<file path="config.mk">
export PLATFORM = ihp-sg13g2
export DESIGN_NAME = diff_frame_decoder
export DESIGN_NICKNAME = d
export VERILOG_FILES = /design/src/rtl/diff_frame_decoder.sv
export SDC_FILE = /design/constraint.sdc
export NUM_CORES = 1
export LEC_CHECK = 0
export BUFFER_PORTS_ARGS = -buffer_cell sg13g2_buf_2
export CORE_MARGIN = 20
export CORE_UTILIZATION = 40
export DETAILED_ROUTE_END_ITERATION = 8
export PLACE_DENSITY = 0.61
export SLEW_MARGIN = 20
export SYNTH_ARGS = -nofsm -noshare
export SYNTH_HDL_FRONTEND = slang
export SYNTH_SLANG_ARGS = --single-unit
</file>
<file path="constraint.sdc">
create_clock -name clk -period 1.05 [get_ports clk]
set_input_delay 0.21 -clock clk [delete_from_list [all_inputs] [get_ports clk]]
set_output_delay 0.21 -clock clk [all_outputs]
set_load 0.005 [all_outputs]
</file>
<file path="src/rtl/diff_frame_decoder.sv">
// Differential (toggle-on-1) line decoder with sync hunt, fixed-length payload
// deframing and trailing XOR checksum check.
module diff_frame_decoder #(
  parameter logic [7:0]  SYNC          = 8'hA5,
  parameter int unsigned PAYLOAD_BYTES = 4
) (
  input  logic       clk,
  input  logic       rst,
  input  logic       din,
  input  logic       din_valid,
  output logic [7:0] dout,
  output logic       dout_valid,
  output logic       sync_lock,
  output logic       frame_done,
  output logic       frame_err
);

  typedef enum logic [1:0] {StHunt, StData, StCheck} state_e;

  localparam logic [3:0] LastByte = 4'(PAYLOAD_BYTES - 1);

  state_e     state_q, state_d;
  logic       prev_q, prev_d;
  logic [7:0] sreg_q, sreg_d;
  logic [2:0] bitcnt_q, bitcnt_d;
  logic [3:0] bytecnt_q, bytecnt_d;
  logic [7:0] chk_q, chk_d;
  logic [7:0] dout_q, dout_d;
  logic       dout_valid_q, dout_valid_d;
  logic       sync_lock_q, sync_lock_d;
  logic       frame_done_q, frame_done_d;
  logic       frame_err_q, frame_err_d;

  logic       rx_bit;
  logic [7:0] shifted;

  assign rx_bit  = din ^ prev_q;
  assign shifted = {sreg_q[6:0], rx_bit};

  always_comb begin
    state_d      = state_q;
    prev_d       = prev_q;
    sreg_d       = sreg_q;
    bitcnt_d     = bitcnt_q;
    bytecnt_d    = bytecnt_q;
    chk_d        = chk_q;
    dout_d       = dout_q;
    dout_valid_d = 1'b0;
    sync_lock_d  = sync_lock_q;
    frame_done_d = 1'b0;
    frame_err_d  = frame_err_q;

    if (din_valid) begin
      prev_d = din;
      sreg_d = shifted;
      case (state_q)
        StHunt: begin
          if (shifted == SYNC) begin
            state_d     = StData;
            bitcnt_d    = 3'd0;
            bytecnt_d   = 4'd0;
            chk_d       = 8'h00;
            sync_lock_d = 1'b1;
          end
        end
        StData: begin
          // 3-bit counter wraps to 0 on the 8th bit by itself
          bitcnt_d = bitcnt_q + 3'd1;
          if (bitcnt_q == 3'd7) begin
            dout_d       = shifted;
            dout_valid_d = 1'b1;
            chk_d        = chk_q ^ shifted;
            bytecnt_d    = bytecnt_q + 4'd1;
            if (bytecnt_q == LastByte) begin
              state_d = StCheck;
            end
          end
        end
        StCheck: begin
          bitcnt_d = bitcnt_q + 3'd1;
          if (bitcnt_q == 3'd7) begin
            frame_done_d = 1'b1;
            frame_err_d  = (shifted != chk_q);
            sync_lock_d  = 1'b0;
            state_d      = StHunt;
            // Force a complete fresh sync byte before the next frame
            sreg_d       = 8'h00;
          end
        end
        default: state_d = StHunt;
      endcase
    end
  end

  always_ff @(posedge clk) begin
    if (!rst) begin
      state_q      <= StHunt;
      prev_q       <= 1'b0;
      sreg_q       <= 8'h00;
      bitcnt_q     <= 3'd0;
      bytecnt_q    <= 4'd0;
      chk_q        <= 8'h00;
      dout_q       <= 8'h00;
      dout_valid_q <= 1'b0;
      sync_lock_q  <= 1'b0;
      frame_done_q <= 1'b0;
      frame_err_q  <= 1'b0;
    end else begin
      state_q      <= state_d;
      prev_q       <= prev_d;
      sreg_q       <= sreg_d;
      bitcnt_q     <= bitcnt_d;
      bytecnt_q    <= bytecnt_d;
      chk_q        <= chk_d;
      dout_q       <= dout_d;
      dout_valid_q <= dout_valid_d;
      sync_lock_q  <= sync_lock_d;
      frame_done_q <= frame_done_d;
      frame_err_q  <= frame_err_d;
    end
  end

  assign dout       = dout_q;
  assign dout_valid = dout_valid_q;
  assign sync_lock  = sync_lock_q;
  assign frame_done = frame_done_q;
  assign frame_err  = frame_err_q;

endmodule

</file>
==> metrics.txt, run 1 <==
status=complete, no violations; signed area change from the synthesized netlist to the final layout=28.00%; category of the worst setup path capture point=register; routed via count=1808; min cycle time layout=between 1000 and 1500 ps; pins over their fanout limit=0; # DRC=0; standard cell core area=between 8000 and 9000 sq um; Hold Path Class=input port to register; transition time of the tightest slew-check pin=199.5 ps; Power Total=between 2 and 3 mW; total half-perimeter wirelength after legalization and detailed placement=a little under 5 mm; crit path max fanout=8; Row Count=24; max-cap violation count=0; share of synthesized area occupied by flip-flops and latches=49.60%; via count of the first global-routing pass=~1800; Worst Path Arrival=1160 ps; aggregate global-route resource usage=5.261%; total standard cell area after synthesis=roughly 3700 sq um; Cell Area, Placed=roughly 4300 sq um; chip height=approximately 140 um; Clock Pin Slew Worst Setup and Hold Paths=around 50 ps; first-pass iteration count of the detailed router=4; number of hold-slack violations in the final timing report=0; CTS max path bufs=2; number of top-level design ports=16; CTS root buf=buf_4; post-route standard cell area excluding fillers=between 4000 and 5000 sq um; FILL cells=approximately 500; Setup violations, final=0; setup repair after global routing missed its margin=yes; via density per instance=between 5 and 6; top cell type's share of synthesized area=between 40% and 50%; total grt overflow=0; PD cells=570.9 nW/um^2; global-route wire length before repair=about 11 mm; cell type with the largest total area after synthesis=dfrbpq_1; Worst Setup Path Type=register to register; most frequent cells in the layout=buf_1 (38), tiehi (37), a21oi_1 (33), dfrbpq_1 (33), buf_2 (27); count of pins over their slew limit=0; worst slew margin relative to its limit=roughly 92%; Pleak=about 270 nW; highest signal layer in the routed design=Metal4; TritonCTS clock tree=built; fmax=around 0.96 GHz; required time reported for the critical path endpoint=approximately 1200 ps; number of antenna violations at the first check in global routing=0; fraction of layout cells with a size suffix above 1=between 10% and 20%; most instantiated flip-flop cell in the synthesis netlist=dfrbpq_1; die outline area=about 18000 sq um; Peak supply drop=about 5.6 mV; drt initial violations=roughly 110; wire length on Metal4=125 um; cells taking the most area after synthesis=dfrbpq_1 (50%), a21oi_1 (8.4%), nand2_1 (4.4%); launching element type of the critical path=register; final net count=roughly 340; # Taps=0; total number of yosys warnings=1; clk sink count=37; largest net degree at the start of global routing=9; WL Metal3=2.991 mm; number of nets with antenna violations after routing=0; sum of routed wire length over all layers=around 6.7 mm; die width=~140 um; Unique masters post-synth=28; initial core utilization=between 40 and 50%; Metal2 Wirelength=between 3 and 4 mm; number of synthesized register bits=37; worst clock skew=7.491 ps; gp weighted congestion=around 0.48; number of cells produced by synthesis=around 240; number of levels the H-tree was split into=3; hold-fix buffers at CTS=0; clock buffer count from CTS=9; synthesized area per cell=around 16 sq um; commonest non-fill, non-tap cell in the layout=buf_1; per-cell routed wire length=19.68 um; quantity of I/O buffers inserted on ports=15; clock network latency to the later pin of the worst-skew pair=between 200 and 250 ps; Antenna Diode Count=0; Final period util=around 100%
-- where the power goes --
group	switching, mW	internal, mW
logic	0.0580	0.0326
clock network	0.343	0.323
registers	0.00329	1.91
-- cells by family after synthesis --
kind of cell	share of synthesized area (%)
muxes	2.979
AOI/OAI and AO/OA	14.74
buffers and inverters	6.604
and+or+nand+nor	21.90
DFF	49.60
xor gates and xnor gates	3.972
other	0.1986
-- sequential cells by signal (all words and copies together) (netlist names) --
signal	flops
bitcnt_q	3
sreg_q	7
chk_q	8
state_q	2
bytecnt_q	4
frame_err	1
dout	8
dout_valid	1
sync_lock	1
prev_q	1
frame_done	1
-- per-stage QoR --
step	util, %	setup TNS (ps)	hold WS, ps	instances	setup slack (ps)
global route	54.25	-588.6	227.1	340	-66.06
floorplan	-	0	272.0	271	5.867
detailed placement	50.23	-560.0	291.4	322	-58.54
finish	54.25	0	222.8	340	3.825
CTS	52.15	0	215.1	335	6.669
global placement	50.23	-340.6	286.3	322	-46.45
-- per-layer routing --
metal	vias up	global-route usage, %
Metal5	-	0
Metal4	0	0
Metal3	28	8.670
Metal2	786	12.86
Metal1	994	-
-- critical path, cell delays in order (launching register included) --
cell and delay [ps]:
dfrbpq_2 200, nand3_1 130, nor3_2 150, buf_2 130, buf_8 90, nor2b_2 100
o21ai_1 70, a21oi_1 60
-- worst paths after layout --
kind                    start  slack, ps        to  cells after the start
setup / recovery  bitcnt_q[2]          4  chk_q[0]                      7
hold / removal            din        220    prev_q                      4
setup reg to reg  bitcnt_q[2]          4  chk_q[0]                      7
hold reg to reg       dout[1]        300   dout[1]                      2
-- cells in the mapped netlist (all sizes together) (5+ instances only) --
library cell,n
dfrbpq,37
a21oi,34
nand2,22
inv,18
nor2,17
o21ai,17
buf,15
nor3,13
nand2b,11
nor4,8
and2,7
mux2,6
nor2b,6
xnor2,5
xor2,5
-- area by class of cell --
cell class              instances  area [sq um]  share of cell area [%]
clock buffers                   9         130.6                   2.793
clock inverters                 3         16.33                  0.3491
inverters                      18         101.6                   2.172
multi-input cells             164          1673                   35.76
flip-flops and latches         37          1820                   38.91
tie cells                      37         268.5                   5.741
repair buffers                 72         667.7                   14.27
-- what timing repair did --
item,4_1_cts,5_1_grt
resized for setup,1,25
pin swaps,0,12
endpoints found under the setup margin,2,26
setup buffers,1,6
Note: power is estimated with default switching activity, not from simulation.
==> run 2, diff against run 1 <==
--- a/config.mk
+++ b/config.mk
@@ -9,8 +9,10 @@
 export CORE_MARGIN = 20
 export CORE_UTILIZATION = 40
 export DETAILED_ROUTE_END_ITERATION = 8
+export MAX_ROUTING_LAYER = Metal4
 export PLACE_DENSITY = 0.61
 export SLEW_MARGIN = 20
 export SYNTH_ARGS = -nofsm -noshare
 export SYNTH_HDL_FRONTEND = slang
 export SYNTH_SLANG_ARGS = --single-unit
+export TNS_END_PERCENT = 10
==> run 2 against run 1 <==
Total power down 0.10%. Clock power about the same. Worst hold slack is essentially flat. Clock-buffer cell count unchanged. Combinational power about the same. Global-route usage rose by 2.0 points. Sequential power about the same. Non-clock buffer count is 1 lower. Core utilization grew 0.40 points. Via count shrank 1.1%.
==> metrics.txt, run 2 (synthesis gave the netlist of run 1 again) <==
status=complete, no violations; Antenna Diode Count=0; most frequent cells in the layout=tiehi (37), buf_1 (36), a21oi_1 (33), dfrbpq_1 (33), buf_2 (27); wire length on Metal4=around 36 um; setup repair after global routing missed its margin=yes; routed via count=1789; quantity of I/O buffers inserted on ports=15; FILL cells=492; via count of the first global-routing pass=1848; commonest non-fill, non-tap cell in the layout=tiehi; Hold Path Class=input port to register; clk sink count=37; clock network latency to the later pin of the worst-skew pair=230 ps; aggregate global-route resource usage=under 10%; TritonCTS clock tree=built; count of pins over their slew limit=0; Power Total=around 2.7 mW; chip height=between 100 and 150 um; final net count=between 300 and 400; total half-perimeter wirelength after legalization and detailed placement=roughly 4.9 mm; total grt overflow=0; number of levels the H-tree was split into=3; launching element type of the critical path=register; worst slew margin relative to its limit=approximately 92%; CTS max path bufs=2; max-cap violation count=0; number of antenna violations at the first check in global routing=0; clock buffer count from CTS=9; signed area change from the synthesized netlist to the final layout=28.95%; die width=135.6 um; die outline area=around 18000 sq um; Worst Path Arrival=roughly 1200 ps; Cell Area, Placed=about 4300 sq um; reported net switching power=0.4019 mW; Setup violations, final=0; number of top-level design ports=16; worst r2r src=sreg_q[2]; post-route standard cell area excluding fillers=approximately 4700 sq um; fmax=~0.96 GHz; clock network fraction of design power=around 25%; # DRC=0; per-cell routed wire length=between 15 and 20 um; gp weighted congestion=~0.59; initial core utilization=between 40% and 50%; standard cell core area=around 8600 sq um; logic depth of the worst register-to-register path=6; worst hold path startpoint=din; global-route wire length before repair=between 10 and 15 mm; required time reported for the critical path endpoint=approximately 1200 ps; category of the worst setup path capture point=register; # Taps=0; timing startpoint of the critical path=sreg_q[2]; PD cells=around 570 nW/um^2; Worst Setup Path Type=register to register; number of nets with antenna violations after routing=0; crit path max fanout=6; Hold Path Stages=4; first-pass iteration count of the detailed router=4; Pleak=between 200 and 300 nW; via density per instance=roughly 5.3; pins over their fanout limit=0; number of standard cells in the layout, taps in and fillers out=about 340; drt initial violations=between 60 and 70; CTS root buf=buf_4; Storage cell area=around 1800 sq um; Metal2 Wirelength=about 3.6 mm; fraction of power spent switching nets=between 15 and 20%; Clock Pin Slew Worst Setup and Hold Paths=about 40 ps; portion of total power attributed to sequential cells=71.7%; area taken by multi-input logic gates=1698 sq um; Final period util=99.66%; WL Metal3=between 3 and 4 mm; transition time of the tightest slew-check pin=just under 200 ps; Peak supply drop=about 5.6 mV; Comb power frac=approximately 3.4%; min cycle time layout=around 1000 ps; largest net degree at the start of global routing=9; number of hold-slack violations in the final timing report=0; Row Count=24; cell internal power dissipation=roughly 2.3 mW; cell count after placement=322; worst clock skew=between 6 and 7 ps; sum of routed wire length over all layers=approximately 6.7 mm; fraction of layout cells with a size suffix above 1=between 20% and 30%; hold-fix buffers at CTS=0
## run 2: path summary, 6_finish.rpt
kind              end  slack [ps]
min            prev_q         220
min reg2reg   dout[1]         300
max          chk_q[3]           4
max reg2reg  chk_q[3]           4
## run 2: cell type report
| type | instances | area share, % |
|---|---|---|
| flip-flops and latches | 37 | 38.62 |
| inverters | 18 | 2.156 |
| clock inverters | 3 | 0.3466 |
| clock buffers | 9 | 2.772 |
| multi-input cells | 164 | 36.04 |
| tie cells | 37 | 5.699 |
| repair buffers | 71 | 14.36 |
## run 2: power by group through the flow
stage / Sequential, mW / Combinational, mW / Clock [mW]
3_3_place_gp: 1.94 / 0.0885 / 0
4_1_cts: 1.91 / 0.0889 / 0.686
6_report: 1.91 / 0.0907 / 0.663
2_1_floorplan: 1.94 / 0.0583 / 0
3_5_place_dp: 1.94 / 0.0877 / 0
5_1_grt: 1.91 / 0.104 / 0.758
## run 2: layer usage
layer / global-route usage (%) / part of all wire [%]
Metal5: - / 0
Metal4: 0 / 0.54
Metal3: 8.690 / 45
Metal2: 12.76 / 54
## run 2: metrics by stage
stage | hold WS, ps | TNS (ps) | utilization (%) | worst slack [ps]
after floorplan | 272.0 | 0 | - | 5.867
after global placement | 286.3 | -340.6 | 50.23 | -46.45
after detailed placement | 291.4 | -560.0 | 50.23 | -58.54
after CTS | 215.1 | 0 | 52.15 | 6.669
after global routing | 227.1 | -458.6 | 54.65 | -60.99
final | 222.4 | 0 | 54.65 | 3.581
## run 2: critical path, stage by stage, from the launching register on
cell and delay (ps):
dfrbpq_1 180, nand2b_1 90, nor4_2 180, a22oi_1 130
buf_4 130, nor4_1 160, nor3_1 70
## run 2: what timing repair did
action,CTS,global route
setup buffers,1,4
endpoints found under the setup margin,2,26
pin swaps,0,12
gates resized for setup,1,29
==> run 3, diff against run 2 <==
--- a/config.mk
+++ b/config.mk
@@ -6,11 +6,11 @@
 export NUM_CORES = 1
 export LEC_CHECK = 0
 export BUFFER_PORTS_ARGS = -buffer_cell sg13g2_buf_2
-export CORE_MARGIN = 20
-export CORE_UTILIZATION = 40
+export CORE_MARGIN = 24
+export CORE_UTILIZATION = 53
 export DETAILED_ROUTE_END_ITERATION = 8
 export MAX_ROUTING_LAYER = Metal4
-export PLACE_DENSITY = 0.61
+export PLACE_DENSITY = 0.78
 export SLEW_MARGIN = 20
 export SYNTH_ARGS = -nofsm -noshare
 export SYNTH_HDL_FRONTEND = slang
==> run 3 against run 2 <==
The flow now finishes with violations (setup timing). Setup slack worse by 95 ps. Worst hold slack got worse by 43 ps. First-iteration DRC count increased by 120%. Maximum frequency shrank 8.3%.
==> metrics.txt, run 3 (synthesis gave the netlist of run 1 again) <==
number of standard cells in the layout, taps in and fillers out=between 300 and 400; count of pins over their slew limit=0; worst r2r src=sreg_q[2]; worst slew margin relative to its limit=~91%; total half-perimeter wirelength after legalization and detailed placement=around 5.2 mm; global route hottest layer=Metal2; global-route wire length before repair=roughly 11 mm; clk sink count=37; largest net degree at the start of global routing=9; sum of routed wire length over all layers=slightly below 7 mm; pins over their fanout limit=0; Antenna Diode Count=0; # DRC=0; Pleak=143.8 nW; die outline area=17170 sq um; number of hold-slack violations in the final timing report=0; Storage cell area=about 1800 sq um; wire length on Metal4=around 260 um; Setup violations, final=15; per-cell routed wire length=between 20 and 25 um; required time reported for the critical path endpoint=roughly 1100 ps; PD cells=573.6 nW/um^2; routed via count=approximately 1900; worst clock skew=~8.0 ps; share of the core filled with cells=between 70% and 80%; drt initial violations=137; clock network latency to the later pin of the worst-skew pair=220 ps; FILL cells=310; global routing Metal3 resource utilization=8.545%; Worst Path Arrival=between 1000 and 1500 ps; post-route standard cell area excluding fillers=4621 sq um; number of nets with antenna violations after routing=0; Peak supply drop=4.322 mV; Row Count=21; total negative setup slack=-917.7 ps; # Taps=0; Clock Pin Slew Worst Setup and Hold Paths=approximately 50 ps; worst-case setup margin in the final layout=-91.23 ps; most frequent cells in the layout=buf_1 (42), tiehi (37), a21oi_1 (34); standard cell core area=6554 sq um; category of the worst setup path capture point=register; violated checks=setup timing; Metal2 track demand over resource=about 15%; TritonCTS clock tree=built; Metal4 Resource Use GR=0%; number of antenna violations at the first check in global routing=0; status=finished, violations left; total grt overflow=0; crit path max fanout=5; cell count after placement=between 300 and 400; launching element type of the critical path=register; chip height=between 100 and 150 um; quantity of I/O buffers inserted on ports=15; number of levels the H-tree was split into=3; Worst Setup Path Type=register to register; Power Total=approximately 2.7 mW; die width=131.0 um; CTS root buf=buf_4; Hold Path Class=input port to register; Metal2 Wirelength=approximately 3.7 mm; first-pass iteration count of the detailed router=4; via density per instance=5.521; fmax=about 0.9 GHz; timing startpoint of the critical path=sreg_q[2]; commonest non-fill, non-tap cell in the layout=buf_1; initial core utilization=around 56%; min cycle time layout=about 1100 ps; setup repair after global routing missed its margin=yes; CTS max path bufs=2; signed area change from the synthesized netlist to the final layout=26.46%; transition time of the tightest slew-check pin=234.2 ps; gp weighted congestion=0.5806; number of top-level design ports=16; area taken by multi-input logic gates=between 1500 and 2000 sq um; worst setup slack after placement=-146.1 ps; final net count=between 300 and 400; fraction of layout cells with a size suffix above 1=17.16%; max-cap violation count=0; worst hold path startpoint=din; Final period util=108.7%; WL Metal3=~2.9 mm; Cell Area, Placed=approximately 4300 sq um; aggregate global-route resource usage=7.839%; via count of the first global-routing pass=1910; clock buffer count from CTS=9; minimum hold slack=179.9 ps
==> run 3: changes by cell type in the layout (fill, tap and decap cells not counted), moves of 2 or more <==
cell / previous run / this run
buf_1: 36 / 42
nand2_2: 3 / 1
buf_2: 27 / 23
nand2_1: 19 / 21
buf_8: 6 / 2
==> run 3: what timing repair did <==
item	4_1_cts	5_1_grt
setup buffers	3	1
setup endpoints to repair	19	23
pin swaps	9	13
hold buffers	0	0
gates cloned	0	0
resized for setup	10	11
endpoints found under the hold margin	0	0
==> run 3: path summary, 6_finish.rpt <==
kind	endpoint	slack (ps)	depth (start not counted)
setup reg to reg	state_q[1]	-90	6
hold reg to reg	bytecnt_q[1]	300	2
setup / recovery	state_q[1]	-90	6
hold / removal	prev_q	180	3
==> run 3: cell type report <==
class / count / area share [%]
Sequential cell: 37 / 39.42
Multi-Input combinational cell: 164 / 36.32
Timing Repair Buffer: 70 / 13.07
Tie cell: 37 / 5.811
Clock buffer: 9 / 2.827
Inverter: 18 / 2.199
Clock inverter: 3 / 0.3534
==> run 3: critical path, cell delays in order, from the launching register on <==
cell and delay [ps]:
dfrbpq_2 200, nand2b_1 100, nor4_2 230, a22oi_1 240, buf_1 130, nor2_2 50, a221oi_1 60
==> run 3: per-layer routing <==
metal,vias up,share of wire (%)
Metal5,-,0
Metal4,0,3.7
Metal3,60,42
Metal2,813,54
Metal1,993,-
==> run 3: where the power goes <==
group / internal [mW] / switching, mW
clock network: 0.322 / 0.321
registers: 1.91 / 0.00359
logic: 0.0324 / 0.0596
total: 2.27 / 0.384
